### src/rtl/serial_sub_pkg.sv
// Shared FSM state type and default operand width for the bit-serial subtractor.
package serial_sub_pkg;

    localparam int DEFAULT_WIDTH = 4;

    typedef enum logic [1:0] {
        IDLE,
        RUN,
        DONE
    } state_t;

endpackage

### src/rtl/serial_subtractor_full_subtractor.sv
// One-bit full subtractor cell used by the serial datapath: d = a - b - bin.
module full_subtractor (
    input  logic a,
    input  logic b,
    input  logic bin,
    output logic d,
    output logic bout
);

    assign d    = a ^ b ^ bin;
    assign bout = (~a & b) | (~(a ^ b) & bin);

endmodule

### src/rtl/serial_subtractor.sv
// Bit-serial subtractor, LSB first, one bit per clock; Diff = (A - B) mod 2^WIDTH.
// Optional signed-overflow flag output ovf is built when SERIAL_SUB_OVF_EN is defined.
module serial_subtractor
    import serial_sub_pkg::*;
#(
    parameter int WIDTH = DEFAULT_WIDTH
) (
    input  logic             clk,
    input  logic             rst_n,
    input  logic             start,
    input  logic [WIDTH-1:0] A,
    input  logic [WIDTH-1:0] B,
    output logic             busy,
    output logic             done,
    output logic [WIDTH-1:0] Diff,
    output logic             Bout
`ifdef SERIAL_SUB_OVF_EN
    ,
    output logic             ovf
`endif
);

    localparam int CW = (WIDTH > 1) ? $clog2(WIDTH) : 1;
    localparam logic [CW-1:0] LAST = CW'(WIDTH - 1);

    state_t           state;
    logic [WIDTH-1:0] a_sr;
    logic [WIDTH-1:0] b_sr;
    logic             borrow;
    logic [CW-1:0]    cnt;
    logic             d_bit;
    logic             b_next;

    full_subtractor u_cell (
        .a    (a_sr[0]),
        .b    (b_sr[0]),
        .bin  (borrow),
        .d    (d_bit),
        .bout (b_next)
    );

    // Difference bits are shifted into the top of the minuend register as the
    // minuend drains out of the bottom; on the last bit a_sr[0]/b_sr[0] still
    // hold the operand sign bits needed for the overflow flag.
    always_ff @(posedge clk or negedge rst_n) begin
        if (!rst_n) begin
            state  <= IDLE;
            a_sr   <= '0;
            b_sr   <= '0;
            borrow <= 1'b0;
            cnt    <= '0;
            busy   <= 1'b0;
            done   <= 1'b0;
            Diff   <= '0;
            Bout   <= 1'b0;
`ifdef SERIAL_SUB_OVF_EN
            ovf    <= 1'b0;
`endif
        end else begin
            done <= 1'b0;
            case (state)
                IDLE, DONE: begin
                    if (start) begin
                        a_sr   <= A;
                        b_sr   <= B;
                        borrow <= 1'b0;
                        cnt    <= '0;
                        busy   <= 1'b1;
                        state  <= RUN;
                    end else begin
                        state <= IDLE;
                    end
                end
                RUN: begin
                    a_sr   <= {d_bit, a_sr[WIDTH-1:1]};
                    b_sr   <= b_sr >> 1;
                    borrow <= b_next;
                    cnt    <= cnt + 1'b1;
                    if (cnt == LAST) begin
                        cnt   <= '0;
                        busy  <= 1'b0;
                        done  <= 1'b1;
                        Diff  <= {d_bit, a_sr[WIDTH-1:1]};
                        Bout  <= b_next;
`ifdef SERIAL_SUB_OVF_EN
                        ovf   <= (a_sr[0] ^ b_sr[0]) & (a_sr[0] ^ d_bit);
`endif
                        state <= DONE;
                    end
                end
                default: begin
                    busy  <= 1'b0;
                    state <= IDLE;
                end
            endcase
        end
    end

endmodule

### config.mk
export PLATFORM = asap7
export DESIGN_NAME = serial_subtractor
export DESIGN_NICKNAME = d
export VERILOG_FILES = /design/src/rtl/serial_sub_pkg.sv /design/src/rtl/serial_subtractor_full_subtractor.sv /design/src/rtl/serial_subtractor.sv
export SDC_FILE = /design/constraint.sdc
export NUM_CORES = 1
export LEC_CHECK = 0
export BUFFER_PORTS_ARGS = -buffer_cell BUFx4_ASAP7_75t_R
export CORE_UTILIZATION = 55
export CORNER = TC
export DETAILED_ROUTE_END_ITERATION = 10
export HOLD_SLACK_MARGIN = 3.0
export PLACE_DENSITY = 0.79
export SYNTH_ARGS = -nofsm -noshare
export SYNTH_HDL_FRONTEND = slang
export SYNTH_SLANG_ARGS = --single-unit
### constraint.sdc
# times in ps, capacitances in fF
create_clock -name clk -period 200 [get_ports clk]
set_input_delay 20 -clock clk [delete_from_list [all_inputs] [get_ports clk]]
set_output_delay 20 -clock clk [all_outputs]
set_load 1 [all_outputs]
=== After elaboration in Yosys (flattened, before gate mapping) ===
Cells that the tools add are included.

* Flip-flop bits (word level): 20
* Bits of input ports: 11
* Output and inout bits: 7
* Word-level logic and storage cells: 45

* $add $sub $neg: 1
* Eq/ne operators: 5
* Mux-type cells: 17
* Bitwise logic cells: 7
* Reductions and logical operators: 6

{| class="wikitable"
|+ Operators with widths
! kind !! count
|-
| $pmux W4 S2 || 2
|-
| $mux W4 || 2
|-
| $pmux W2 S2 || 2
|-
| $mux W1 || 6
|-
| $mux W2 || 3
|-
| $reduce_and A2 Y1 || 3
|-
| $eq A2 B2 Y1 const B || 2
|-
| $ne A2 B2 Y1 const B || 2
|-
| $pmux W1 S2 || 2
|-
| $add A2 B1 Y2 const B || 1
|-
| $and A1 B1 Y1 || 2
|-
| $eq A2 B1 Y1 const B || 1
|-
| $logic_not A2 Y1 || 1
|-
| $not A1 Y1 || 2
|-
| $reduce_bool A2 Y1 || 1
|-
| $reduce_or A2 Y1 || 1
|-
| $xor A1 B1 Y1 || 2
|-
| $or A1 B1 Y1 || 1
|}

=== Logic depth before layout (Yosys ltp) ===
Gate-level depths: netlist of run 1.

* Word-level depth: 5
* Depth in mapped cells: 5
* Depth with buffers taken out: 5

=== By module ===
Synthesis of run 1 repeated with hierarchy kept, for this count alone.

* Cell total of the unflattened synthesis: 118
* Area, all modules: 15.951 µm²

{| class="wikitable"
|+ Modules (own cells, without submodules)
! module !! times used !! cells an instance !! area each (µm²) !! sequential area each (µm²)
|-
| serial_subtractor || 1 || 115 || 15.601 || 7.582
|-
| full_subtractor || 1 || 3 || 0.350 || 0.000
|}

=== Least setup slack after synthesis of run 1 ===
OpenSTA, ideal clock, no wires.

* Path kind: register to register
* Start point: register b_sr[0]
* End point: register Diff[3]
* Setup time: 18.8 ps
* Arrival time: 171.9 ps
* Required time: 181.2 ps
* Setup slack: 9.3 ps
* Stages on the path, launching flop included: 5
* Buffers on the path: 0
* Period minus slack after synthesis: 190.7 ps
* Cells stage by stage: DFFASRHQNx1 > INVx1 > FAx1 > AND4x1 > AO21x2

* Word-level cells in the longest chain between the ends: 2

{| class="wikitable"
|+ Ends and longest elaborated chain
! what !! RTL line !! RTL
|-
| start, declared || serial_subtractor.sv:28 || <nowiki>logic [WIDTH-1:0] b_sr;</nowiki>
|-
| start signal, assigned || serial_subtractor.sv:76 || <nowiki>b_sr <= b_sr >> 1;</nowiki>
|-
| $xor A1 B1 Y1 (2 in a row) || serial_subtractor_full_subtractor.sv:10 || <nowiki>assign d = a ^ b ^ bin;</nowiki>
|-
| net d_bit || serial_subtractor.sv:31 || <nowiki>logic d_bit;</nowiki>
|-
| end signal, assigned || serial_subtractor.sv:83 || <nowiki>Diff <= {d_bit, a_sr[WIDTH-1:1]};</nowiki>
|-
| end, declared || serial_subtractor.sv:15 || <nowiki>output logic [WIDTH-1:0] Diff,</nowiki>
|}

The timed path passes the listed nets, and every way through them passes these cells.
A chain may end at the register's enable or synchronous reset.

=== Final worst setup path of run 1 ===
* Start point: register borrow
* End point: register Diff[3]

* Word-level cells in the longest chain between the ends: 1

{| class="wikitable"
|+ Ends and longest elaborated chain
! what !! RTL line !! RTL
|-
| start, declared || serial_subtractor.sv:29 || <nowiki>logic borrow;</nowiki>
|-
| start signal, assigned || serial_subtractor.sv:77 || <nowiki>borrow <= b_next;</nowiki>
|-
| $xor A1 B1 Y1 || serial_subtractor_full_subtractor.sv:10 ||
|-
| net d_bit || serial_subtractor.sv:31 ||
|}

The timed path passes the listed nets, and every way through them passes these cells.

==> results.md, run 1 <==
| Quantity | Reported |
|:---|:---|
| Run status | finished, violations left |
| Failing checks | setup timing |
| Number of vias per cell after detailed routing | 6.01 |
| First-pass GRT wire length | 413 um |
| Avg Synthesized Cell Area | 0.149 sq um |
| Sequential-to-total area share from yosys stat | 0.541 |
| Crit path max fanout | 3 |
| Fraction of post-synthesis cell area in the top cell type by area | 0.541 |
| Largest net degree at the start of global routing | 21 |
| Number of placed instances, taps included | 164 |
| Setup repair after global routing missed its margin | true |
| Clock transition at the registers of the reported paths | 31 ps |
| Maximum number of buffers from clock root to sink | 2 |
| Clock tree from TritonCTS | built |
| Post-route cell area | 17.9 sq um |
| Worst min-delay path class | input pin to register |
| R2R setup slack | -2 ps |
| Postcts setup bufs | 0 |
| Total cell area at the placement stage | 17.3 sq um |
| Clock Root Buffer | BUFx2_ASAP7_75t_R |
| Slew at the pin with the worst max-slew slack | 83.1 ps |
| Gate Count Post-Synth | 94 |
| Remaining antenna violation count | 0 |
| Top cell types by occurrence after synthesis | INVx1_ASAP7_75t_R, DFFASRHQNx1_ASAP7_75t_R, AO21x1_ASAP7_75t_R, AO32x1_ASAP7_75t_R |
| Final cell utilization of the core | 0.742 |
| Headroom to the max-slew limit | 0.740 |
| I/O Pins | 18 |
| Vias in the first global route | 969 |
| Delay of the slowest critical-path stage | 65 ps |
| Max capacitance violation total | 0 |
| Cts bufs inserted | 3 |
| Number of I/O port buffers | 17 |
| Effective utilization at floorplan | 0.580 |
| Max rail drop VDD | 12.0 mV |
| Die Span X | 7.05 um |
| Half-perimeter wire length after detailed placement | 180 um |
| Total via count after detailed routing | 1028 |
| Final Worst Setup Slack | -2.37 ps |
| Worst setup skew after layout | 3.85 ps |
| Max stage delay cell, worst path | DFFASRHQNx1_ASAP7_75t_R |
| Final nets | 149 |
| Final wirelength | 237 um |
| Category of the worst setup path launch point | register |
| Number of endpoints with negative hold slack in the final report | 0 |
| Clk Latency, worst-skew pair | 46 ps |
| Overall die height | 7.05 um |
| Post-Route Setup TNS | -2.37 ps |
| Power density over cell area | 30500 mW/mm^2 |
| Critical R2R Capture | Diff[3] |
| Data arrival time of the critical path | 233 ps |
| Worst flop-to-flop path startpoint | borrow |
| Min Tclk post-route | 202 ps |
| Seq cells post-synth | 20 |
| Post-route insts no fill | 171 |
| Number of unique standard cell types used by synthesis | 24 |
| Placement Rows | 18 |
| Hold depth | 3 |
| M2 wire length | 78 um |
| Overall Global Routing Usage | 0.0646 |
| Placeable core region | 24.1 sq um |
| Buffers & Inverters on Critical Path | 1 |
| Global placement routability congestion | 0.477 |
| Number of max-slew violations in the final report | 0 |
| Critical Path End Type | register |
| Total Die Area | 49.7 sq um |
| Remaining global-route overflow | 0 |
| P&R area growth vs syn | 27.9% |
| Average detailed-routed wire length per instance | 1.39 um |
| Setup violations, final | 1 |
| Top area cells in the synthesized netlist | DFFASRHQNx1_ASAP7_75t_R, AO32x1_ASAP7_75t_R, INVx1_ASAP7_75t_R, AO21x1_ASAP7_75t_R, AOI21x1_ASAP7_75t_R |
| Tcrit/Tclk final | 1.01 |
| Cell-by-cell listing of the critical path | INVx2, FAx1, AND4x1, AO21x2 |
| Start point of the worst hold path | B[2] |
| Length in cells of the worst reg-to-reg path | 4 |
| Number of fill cells | 145 |
| Crit-path leading delay family | flip-flops |
| Cell area after synthesis | 14.0 sq um |
| Total length of routed M3 wires | 123 um |
| Uppermost layer routed | M5 |
| Post-synth top area cell | DFFASRHQNx1_ASAP7_75t_R |
| Ys async rst share | 1.00 |
| Data required time at the worst endpoint | 230 ps |
| Diodes inserted | 0 |
| TritonRoute pass-1 iters | 2 |
| Crit Path Category | register to register |
| YS warnings | 1 |
| Peak clock frequency supported by timing | 4.94 GHz |
| Leakage | 0.0114 uW |
| M4 wirelength from detailed routing | 24 um |
| Hold endpoint | b_sr[2] |
| Count leader, synth | INVx1_ASAP7_75t_R |
| Number of DRC markers after the initial detailed-route iteration | 52 |
| Most frequently used flop master after synthesis | DFFASRHQNx1_ASAP7_75t_R |
| Ratio of cells with drive above 1 in the final layout | 0.296 |
| CTS H-Tree Depth | 1 |
| Count of unresolved DRC violations after routing | 0 |
| TritonCTS sink count | 20 |
## how the worst max path moves through the flow
stage | cells past startpoint | end | from | slack, ps
detailed placement | 4 | Diff[3] | borrow | -3
CTS | 4 | Diff[3] | borrow | -6
global route | 4 | Diff[3] | borrow | -17
global placement | 4 | Diff[3] | borrow | -1
floorplan | 4 | Diff[3] | b_sr[0] | 9
finish | 4 | Diff[3] | borrow | -2
## stage by stage
step           power (uW)  hold WS, ps  setup WS [ps]
2_1_floorplan         441        -1.16           9.32
3_3_place_gp          489         29.9          -1.40
3_5_place_dp          495         29.7          -3.28
4_1_cts               544         13.7          -6.20
5_1_grt               566         9.64          -16.7
6_report              547         14.5          -2.37
## power by group
part	internal [uW]	leakage (uW)	switching (uW)
logic	140	0.00777	130
registers	189	0.00341	37.4
clock network	15.7	0.000205	33.5
total	346	0.0114	201
## layout by cell type, fill, tap and decap left out
| cell | synthesis | routed |
|---|---|---|
| BUFx2_ASAP7_75t_R | 1 | 7 |
| NOR2x1_ASAP7_75t_R | 3 | 3 |
| AND4x1_ASAP7_75t_R | 6 | 6 |
| OA211x2_ASAP7_75t_R | 2 | 2 |
| FAx1_ASAP7_75t_R | 1 | 1 |
| AO32x1_ASAP7_75t_R | 8 | 8 |
| NAND2x1_ASAP7_75t_R | 1 | 1 |
| BUFx4_ASAP7_75t_R | 0 | 17 |
| OR4x2_ASAP7_75t_R | 0 | 1 |
| AND3x1_ASAP7_75t_R | 3 | 3 |
| BUFx4f_ASAP7_75t_R | 1 | 1 |
| BUFx6f_ASAP7_75t_R | 3 | 1 |
| AO21x2_ASAP7_75t_R | 1 | 2 |
| OR3x1_ASAP7_75t_R | 1 | 1 |
| INVx4_ASAP7_75t_R | 1 | 1 |
| AND2x2_ASAP7_75t_R | 1 | 1 |
| TIEHIx1_ASAP7_75t_R | 1 | 20 |
| BUFx3_ASAP7_75t_R | 1 | 2 |
| OA22x2_ASAP7_75t_R | 1 | 1 |
| AO21x1_ASAP7_75t_R | 8 | 7 |
| AOI21x1_ASAP7_75t_R | 6 | 6 |
| INVx2_ASAP7_75t_R | 1 | 3 |
| DFFASRHQNx1_ASAP7_75t_R | 20 | 20 |
| OR2x2_ASAP7_75t_R | 1 | 1 |
| INVx1_ASAP7_75t_R | 21 | 19 |
## state kept, by name, indices dropped and copies added, names as in the netlist
register and flops:
Diff 4, a_sr 4, b_sr 4, cnt 2, state 2, Bout 1, borrow 1, busy 1
done 1
## layer usage
layer,vias to the layer above,track usage
M7,-,0
M6,0,0
M5,0,0.0282
M4,20,0.0192
M3,86,0.130
M2,547,0.140
M1,375,-
## cell type report
class,count,area [sq um],area share
flip-flops and latches,20,7.58,0.423
multi-input cells,44,4.64,0.259
repair buffers,25,2.46,0.138
inverters,23,1.09,0.0610
well taps,36,1.05,0.0586
tie cells,20,0.875,0.0488
clock buffers,3,0.219,0.0122
## timing repair
action / CTS / global route
gates resized for setup: 2 / 3
endpoints found under the setup margin: 1 / 9
hold endpoints to repair: 21 / 0
hold buffers: 4 / 0
## worst reg2reg max path: stages (launching register included)
cell	delay [ps]
DFFASRHQNx1_ASAP7_75t_R	65
INVx2_ASAP7_75t_R	17
FAx1_ASAP7_75t_R	49
AND4x1_ASAP7_75t_R	37
AO21x2_ASAP7_75t_R	18
## cell families after synthesis
| family | after synthesis | share of synthesized area |
|---|---|---|
| AOI/OAI and AO/OA | 26 | 0.201 |
| adders and majority gates | 1 | 0.0146 |
| buffers and inverters | 29 | 0.127 |
| DFF | 20 | 0.541 |
| other | 1 | 0.00312 |
| and+or+nand+nor | 17 | 0.113 |
Note: power is estimated with default switching activity, not from simulation.
==> inputs of run 2 (changes only) <==
--- a/config.mk
+++ b/config.mk
@@ -5,12 +5,14 @@
 export SDC_FILE = /design/constraint.sdc
 export NUM_CORES = 1
 export LEC_CHECK = 0
+export ABC_AREA = 1
 export BUFFER_PORTS_ARGS = -buffer_cell BUFx4_ASAP7_75t_R
-export CORE_UTILIZATION = 55
+export CORE_MARGIN = 1
+export CORE_UTILIZATION = 56
 export CORNER = TC
 export DETAILED_ROUTE_END_ITERATION = 10
 export HOLD_SLACK_MARGIN = 3.0
-export PLACE_DENSITY = 0.79
+export PLACE_DENSITY = 0.8
 export SYNTH_ARGS = -nofsm -noshare
 export SYNTH_HDL_FRONTEND = slang
 export SYNTH_SLANG_ARGS = --single-unit
==> results.md, run 2 <==
| Quantity | Reported | Delta |
|:---|:---|:---|
| Run status | finished, violations left | unchanged |
| Failing checks | setup timing | unchanged |
| Final nets | 176 | was 149 |
| Seq cells post-synth | 20 | unchanged |
| Placement Rows | 18 | unchanged |
| Max capacitance violation total | 0 | unchanged |
| Cell area after synthesis | 14.9 sq um | was 14.0 sq um |
| Number of endpoints with negative hold slack in the final report | 0 | unchanged |
| Maximum number of buffers from clock root to sink | 2 | unchanged |
| Overall Global Routing Usage | 0.0677 | was 0.0646 |
| Worst setup skew after layout | 4.45 ps | was 3.85 ps |
| Data arrival time of the critical path | 244 ps | was 233 ps |
| Top area cells in the synthesized netlist | DFFASRHQNx1_ASAP7_75t_R, NAND2x1_ASAP7_75t_R, INVx1_ASAP7_75t_R, OAI21x1_ASAP7_75t_R, AOI22x1_ASAP7_75t_R | was DFFASRHQNx1_ASAP7_75t_R, AO32x1_ASAP7_75t_R, INVx1_ASAP7_75t_R, AO21x1_ASAP7_75t_R, AOI21x1_ASAP7_75t_R |
| Category of the worst setup path launch point | register | unchanged |
| Critical Path End Type | register | unchanged |
| Overall die height | 7.17 um | was 7.05 um |
| Fraction of post-synthesis cell area in the top cell type by area | 0.507 | was 0.541 |
| Leakage | 0.0140 uW | was 0.0114 uW |
| CTS H-Tree Depth | 1 | unchanged |
| Crit Path Category | register to register | unchanged |
| Sequential-to-total area share from yosys stat | 0.507 | was 0.541 |
| Die Span X | 7.17 um | was 7.05 um |
| Gate Count Post-Synth | 100 | was 94 |
| Top cell types by occurrence after synthesis | INVx1_ASAP7_75t_R, NAND2x1_ASAP7_75t_R, DFFASRHQNx1_ASAP7_75t_R | was INVx1_ASAP7_75t_R, DFFASRHQNx1_ASAP7_75t_R, AO21x1_ASAP7_75t_R, AO32x1_ASAP7_75t_R |
| Clock transition at the registers of the reported paths | 34 ps | was 31 ps |
| Final wirelength | 244 um | was 237 um |
| TritonRoute pass-1 iters | 2 | unchanged |
| Final cell utilization of the core | 0.839 | was 0.742 |
| Most frequent cells in the layout | INVx1_ASAP7_75t_R, NAND2x1_ASAP7_75t_R, DFFASRHQNx1_ASAP7_75t_R, TIEHIx1_ASAP7_75t_R, BUFx4_ASAP7_75t_R | was DFFASRHQNx1_ASAP7_75t_R, TIEHIx1_ASAP7_75t_R, INVx1_ASAP7_75t_R |
| Post-synth top area cell | DFFASRHQNx1_ASAP7_75t_R | unchanged |
| Min Tclk post-route | 211 ps | was 202 ps |
| Ratio of cells with drive above 1 in the final layout | 0.350 | was 0.296 |
| Worst hold margin | 10.6 ps | was 14.5 ps |
| Number of I/O port buffers | 17 | unchanged |
| Setup violations, final | 2 | was 1 |
| Diodes inserted | 0 | unchanged |
| Ys async rst share | 1.00 | unchanged |
| Clock tree from TritonCTS | built | unchanged |
| Largest net degree at the start of global routing | 21 | unchanged |
| Global placement routability congestion | 0.483 | was 0.477 |
| Number of vias per cell after detailed routing | 5.16 | was 6.01 |
| Clk Latency, worst-skew pair | 46 ps | about the same |
| Data required time at the worst endpoint | 233 ps | was 230 ps |
| TritonCTS sink count | 20 | unchanged |
| Final Worst Setup Slack | -10.7 ps | was -2.37 ps |
| P&R area growth vs syn | 40.0% | was 27.9% |
| Placeable core region | 24.9 sq um | was 24.1 sq um |
| Net switching power of the design | 299 uW | was 201 uW |
| I/O Pins | 18 | unchanged |
| Slew at the pin with the worst max-slew slack | 85.4 ps | was 83.1 ps |
| Peak clock frequency supported by timing | 4.75 GHz | was 4.94 GHz |
| Half-perimeter wire length after detailed placement | 188 um | was 180 um |
| Effective utilization at floorplan | 0.599 | was 0.580 |
| Count leader, synth | INVx1_ASAP7_75t_R | unchanged |
| First-pass GRT wire length | 429 um | was 413 um |
| Max rail drop VDD | 17.8 mV | was 12.0 mV |
| Remaining global-route overflow | 0 | unchanged |
| Total Die Area | 51.3 sq um | was 49.7 sq um |
| YS warnings | 1 | unchanged |
| Cts bufs inserted | 3 | unchanged |
| Remaining antenna violation count | 0 | unchanged |
| Vias in the first global route | 994 | was 969 |
| Power share of the clock group | 0.095 | was 0.090 |
| Commonest non-fill, non-tap cell in the layout | INVx1_ASAP7_75t_R |  |
| Count of unresolved DRC violations after routing | 0 | unchanged |
| Tcrit/Tclk final | 1.05 | was 1.01 |
| Cell internal power dissipation | 411 uW | was 346 uW |
| PnR Total Power | 710 uW | was 547 uW |
| Headroom to the max-slew limit | 0.733 | was 0.740 |
| Average detailed-routed wire length per instance | 1.23 um | was 1.39 um |
| Clock Root Buffer | BUFx2_ASAP7_75t_R | unchanged |
| Sw Share | 0.422 | was 0.368 |
| Worst min-delay path class | input pin to register | unchanged |
| Avg Synthesized Cell Area | 0.149 sq um | about the same |
| Number of DRC markers after the initial detailed-route iteration | 16 | was 52 |
| Comb power frac | 0.588 | was 0.495 |
| Biggest registers after layout | Diff x4, a_sr x4, b_sr x4 | unchanged |
| Number of max-slew violations in the final report | 0 | unchanged |
| Crit path max fanout | 2 | was 3 |
| Most frequently used flop master after synthesis | DFFASRHQNx1_ASAP7_75t_R | unchanged |
| Power density over cell area | 33900 mW/mm^2 | was 30500 mW/mm^2 |
| Sequential Power Share | 0.316 | was 0.415 |
| Setup repair after global routing missed its margin | true | unchanged |
| Total via count after detailed routing | 1026 | was 1028 |
| Number of unique standard cell types used by synthesis | 18 | was 24 |
-- run 2: cell count changes in the layout (fill, tap and decap cells not counted), moves of 5 or more --
cell	before	now
AND4x1_ASAP7_75t_R	6	0
AO32x1_ASAP7_75t_R	8	0
AO21x1_ASAP7_75t_R	7	2
BUFx3_ASAP7_75t_R	2	10
OAI21x1_ASAP7_75t_R	0	8
AOI21x1_ASAP7_75t_R	6	1
BUFx2_ASAP7_75t_R	7	12
NAND2x1_ASAP7_75t_R	1	21
AOI22x1_ASAP7_75t_R	0	6
-- run 2: cell type report --
| class | count | area (sq um) |
|---|---|---|
| multi-input combinational | 54 | 6.07 |
| sequential | 20 | 7.58 |
| timing repair buffer | 40 | 3.79 |
| tie | 20 | 0.875 |
| clock buffer | 4 | 0.394 |
| inverter | 25 | 1.17 |
| fill | 109 | 4.01 |
| tap | 36 | 1.05 |
-- run 2: routing by layer --
layer | vias to the layer above | GRT usage | share of wire | wire length (um)
M6 | 0 | 0 | 0 | 0
M1 | 406 | - | - | -
M3 | 70 | 0.143 | 0.52 | 126
M2 | 538 | 0.131 | 0.32 | 79
M4 | 12 | 0.0232 | 0.11 | 26
M5 | 0 | 0.0338 | 0.049 | 12
M7 | - | 0 | 0 | 0
-- run 2: path summary, 6_finish.rpt --
path,slack (ps),end,cells past startpoint,from
setup reg to reg,-11,a_sr[3],6,borrow
min in group asynchronous,15,done,3,rst_n
setup / recovery,-11,a_sr[3],6,borrow
hold / removal,11,a_sr[1],4,A[1]
max in group asynchronous,159,a_sr[0],3,rst_n
hold reg to reg,55,Diff[0],1,a_sr[1]
-- run 2: critical path: stages (launching register included) --
cell and delay, ps:
DFFASRHQNx1_ASAP7_75t_R 72, INVx2_ASAP7_75t_R 15, FAx1_ASAP7_75t_R 49, INVx1_ASAP7_75t_R 20, NOR3x1_ASAP7_75t_R 15, OAI21x1_ASAP7_75t_R 12, NAND2x1_ASAP7_75t_R 13
-- run 2: logic make-up after synthesis --
| kind of cell | count (synthesis) | share of synthesized area |
|---|---|---|
| AOI/OAI and AO/OA | 20 | 0.167 |
| adders and majority gates | 1 | 0.0137 |
| buffers and inverters | 26 | 0.0937 |
| DFF | 20 | 0.507 |
| other | 1 | 0.00293 |
| and+or+nand+nor | 32 | 0.216 |
-- run 2: power by group through the flow --
stage | logic (uW) | registers [uW] | clock network (uW)
CTS | 410 | 224 | 68.4
global placement | 386 | 230 | 0
finish | 418 | 225 | 67.4
detailed placement | 394 | 232 | 0
floorplan | 280 | 230 | 0
global route | 439 | 227 | 72.2
-- run 2: timing repair --
action | in CTS | in global routing
endpoints found under the setup margin | 5 | 9
gates cloned | 0 | 1
endpoints found under the hold margin | 27 | 0
gates resized for setup | 1 | 4
pin swaps | 2 | 1
hold buffers | 9 | 0
setup buffers | 1 | 0
-- run 2: metrics by stage --
step                      setup TNS [ps]  cell area, sq um  setup slack (ps)  cells
after floorplan                     -106              15.8             -17.4    119
after global placement             -6.35              19.5             -6.35    184
after detailed placement           -22.7              19.5             -15.0    184
after CTS                          -24.0              20.7             -13.7    198
after global routing               -42.3              20.9             -20.9    199
final                              -19.0              20.9             -10.7    199
==> inputs of run 3 (changes only) <==
--- a/config.mk
+++ b/config.mk
@@ -12,6 +12,7 @@
 export CORNER = TC
 export DETAILED_ROUTE_END_ITERATION = 10
 export HOLD_SLACK_MARGIN = 3.0
+export MAX_ROUTING_LAYER = M5
 export PLACE_DENSITY = 0.8
 export SYNTH_ARGS = -nofsm -noshare
 export SYNTH_HDL_FRONTEND = slang
==> results.md, run 3 (synthesized netlist as in run 2, its figures left out) <==
| Quantity | Reported | Delta |
|:---|:---|:---|
| Run status | finished, violations left | unchanged |
| Failing checks | setup timing | unchanged |
| Setup violations, final | 2 | unchanged |
| Max capacitance violation total | 0 | unchanged |
| Delay of the slowest critical-path stage | 72 ps | about the same |
| Most frequent cells in the layout | INVx1_ASAP7_75t_R, NAND2x1_ASAP7_75t_R, DFFASRHQNx1_ASAP7_75t_R, TIEHIx1_ASAP7_75t_R, BUFx4_ASAP7_75t_R | unchanged |
| Half-perimeter wire length after detailed placement | 188 um | unchanged |
| First-pass GRT wire length | 438 um | was 429 um |
| Largest net degree at the start of global routing | 21 | unchanged |
| M4 wirelength from detailed routing | 22 um | was 26 um |
| Clock transition at the registers of the reported paths | 37 ps | was 34 ps |
| Number of max-slew violations in the final report | 0 | unchanged |
| Ratio of cells with drive above 1 in the final layout | 0.348 | was 0.350 |
| TritonCTS sink count | 20 | unchanged |
| Data arrival time of the critical path | 246 ps | was 244 ps |
| Total Die Area | 51.3 sq um | unchanged |
| Remaining global-route overflow | 0 | unchanged |
| Headroom to the max-slew limit | 0.730 | was 0.733 |
| Overall Global Routing Usage | 0.0892 | was 0.0677 |
| Commonest non-fill, non-tap cell in the layout | INVx1_ASAP7_75t_R | unchanged |
| Biggest registers after layout | Diff x4, a_sr x4, b_sr x4 | unchanged |
| Placement Rows | 18 | unchanged |
| Post-route cell area | 20.9 sq um | about the same |
| Final wirelength | 259 um | was 244 um |
| Post-Route Setup TNS | -17.7 ps | was -19.0 ps |
| Number of vias per cell after detailed routing | 5.17 | was 5.16 |
| CTS H-Tree Depth | 1 | unchanged |
| Category of the worst setup path launch point | register | unchanged |
| Worst Setup Slack post-DPL | -14.1 ps | was -15.0 ps |
| Tcrit/Tclk final | 1.06 | was 1.05 |
| Worst min-delay path class | input pin to register | unchanged |
| Total cell area at the placement stage | 19.5 sq um | unchanged |
| Clock Root Buffer | BUFx2_ASAP7_75t_R | unchanged |
| Setup repair after global routing missed its margin | true | unchanged |
| Placeable core region | 24.9 sq um | unchanged |
| Peak clock frequency supported by timing | 4.74 GHz | was 4.75 GHz |
| Power density over cell area | 33600 mW/mm^2 | was 33900 mW/mm^2 |
| Crit path max fanout | 2 | unchanged |
| Count of unresolved DRC violations after routing | 0 | unchanged |
| Maximum number of buffers from clock root to sink | 2 | unchanged |
| Clk Latency, worst-skew pair | 47 ps | was 46 ps |
| Data required time at the worst endpoint | 234 ps | was 233 ps |
| Number of I/O port buffers | 17 | unchanged |
| Worst setup skew after layout | 4.31 ps | was 4.45 ps |
| Leakage | 0.0141 uW | was 0.0140 uW |
| Max rail drop VDD | 18.8 mV | was 17.8 mV |
| Cell-by-cell listing of the critical path | INVx2, FAx1, INVx1, NOR3x1, OAI21x1, NAND2x1 | unchanged |
| Global placement routability congestion | 0.515 | was 0.483 |
| Min Tclk post-route | 211 ps | about the same |
| Vias in the first global route | 1055 | was 994 |
| Cts bufs inserted | 3 | unchanged |
| Final Worst Setup Slack | -11.1 ps | was -10.7 ps |
| Average detailed-routed wire length per instance | 1.30 um | was 1.23 um |
| Remaining antenna violation count | 0 | unchanged |
| Number of DRC markers after the initial detailed-route iteration | 17 | was 16 |
| Clock tree from TritonCTS | built | unchanged |
| Number of fill cells | 115 | was 109 |
| Final nets | 177 | was 176 |
| Die Span X | 7.17 um | unchanged |
| Diodes inserted | 0 | unchanged |
| Overall die height | 7.17 um | unchanged |
| Effective utilization at floorplan | 0.599 | unchanged |
| Max stage delay cell, worst path | DFFASRHQNx1_ASAP7_75t_R | unchanged |
| Crit Path Category | register to register | unchanged |
| Total length of routed M3 wires | 141 um | was 126 um |
| P&R area growth vs syn | 39.7% | was 40.0% |
| Critical Path End Type | register | unchanged |
| M2 wire length | 86 um | was 79 um |
| Total via count after detailed routing | 1033 | was 1026 |
| TritonRoute pass-1 iters | 2 | unchanged |
| Slew at the pin with the worst max-slew slack | 86.3 ps | was 85.4 ps |
| I/O Pins | 18 | unchanged |
| Number of endpoints with negative hold slack in the final report | 0 | unchanged |
-- run 3: cell types whose count changed in the layout (fill, tap and decap cells not counted), sizes merged --
| cell | delta |
|---|---|
| INV | +1 |
-- run 3: where the power goes --
group | internal [uW] | switching, uW | leakage (uW) | total, uW
clock network | 17.7 | 38.5 | 0.000281 | 56.2
logic | 189 | 231 | 0.0104 | 421
registers | 191 | 33.2 | 0.00336 | 224
-- run 3: through the flow --
stage	hold slack [ps]	utilization	std cells	total power [uW]
final	9.23	0.837	200	701
after global routing	8.21	0.837	200	728
after CTS	8.62	0.830	199	693
after detailed placement	30.3	0.782	184	626
after global placement	30.1	0.782	184	617
after floorplan	-1.16	-	119	510
-- run 3: worst max-delay path: cells and delay by family, from the launching register on --
family                     cells  cell delay [ps]
adders and majority gates      1               49
DFF                            1               72
and+or+nand+nor                2               29
buffers and inverters          2               35
AOI/OAI and AO/OA              1               13
-- run 3: metal layers --
layer  vias to the layer above  share of wire  track usage
M4                          12          0.085       0.0207
M3                          53           0.54        0.152
M1                         408              -            -
M6                           0              0            -
M7                           -              0            -
M5                           0          0.039       0.0245
M2                         560           0.33        0.134
-- run 3: path summary, 6_finish.rpt --
kind | start | cells past startpoint | slack, ps | endpoint
min reg2reg | a_sr[3] | 1 | 54 | Diff[2]
max | borrow | 6 | -11 | a_sr[3]
max reg2reg | borrow | 6 | -11 | a_sr[3]
min in group asynchronous | rst_n | 3 | 12 | done
min | A[1] | 4 | 9 | a_sr[1]
max in group asynchronous | rst_n | 3 | 161 | state[0]
-- run 3: area by class of cell --
cell class | instances | area (sq um) | area share
inverter | 25 | 1.17 | 0.0559
clock buffer | 3 | 0.219 | 0.0105
tap | 36 | 1.05 | 0.0503
timing repair buffer | 41 | 3.91 | 0.187
multi-input combinational | 54 | 6.01 | 0.288
sequential | 20 | 7.58 | 0.363
clock inverter | 1 | 0.0729 | 0.00349
tie | 20 | 0.875 | 0.0419
-- run 3: timing repair --
action	in CTS	in global routing
hold buffers	9	0
setup buffers	2	0
setup endpoints to repair	8	9
resized for setup	1	4
hold endpoints to repair	27	0
pin swaps	2	2
gates cloned	0	1
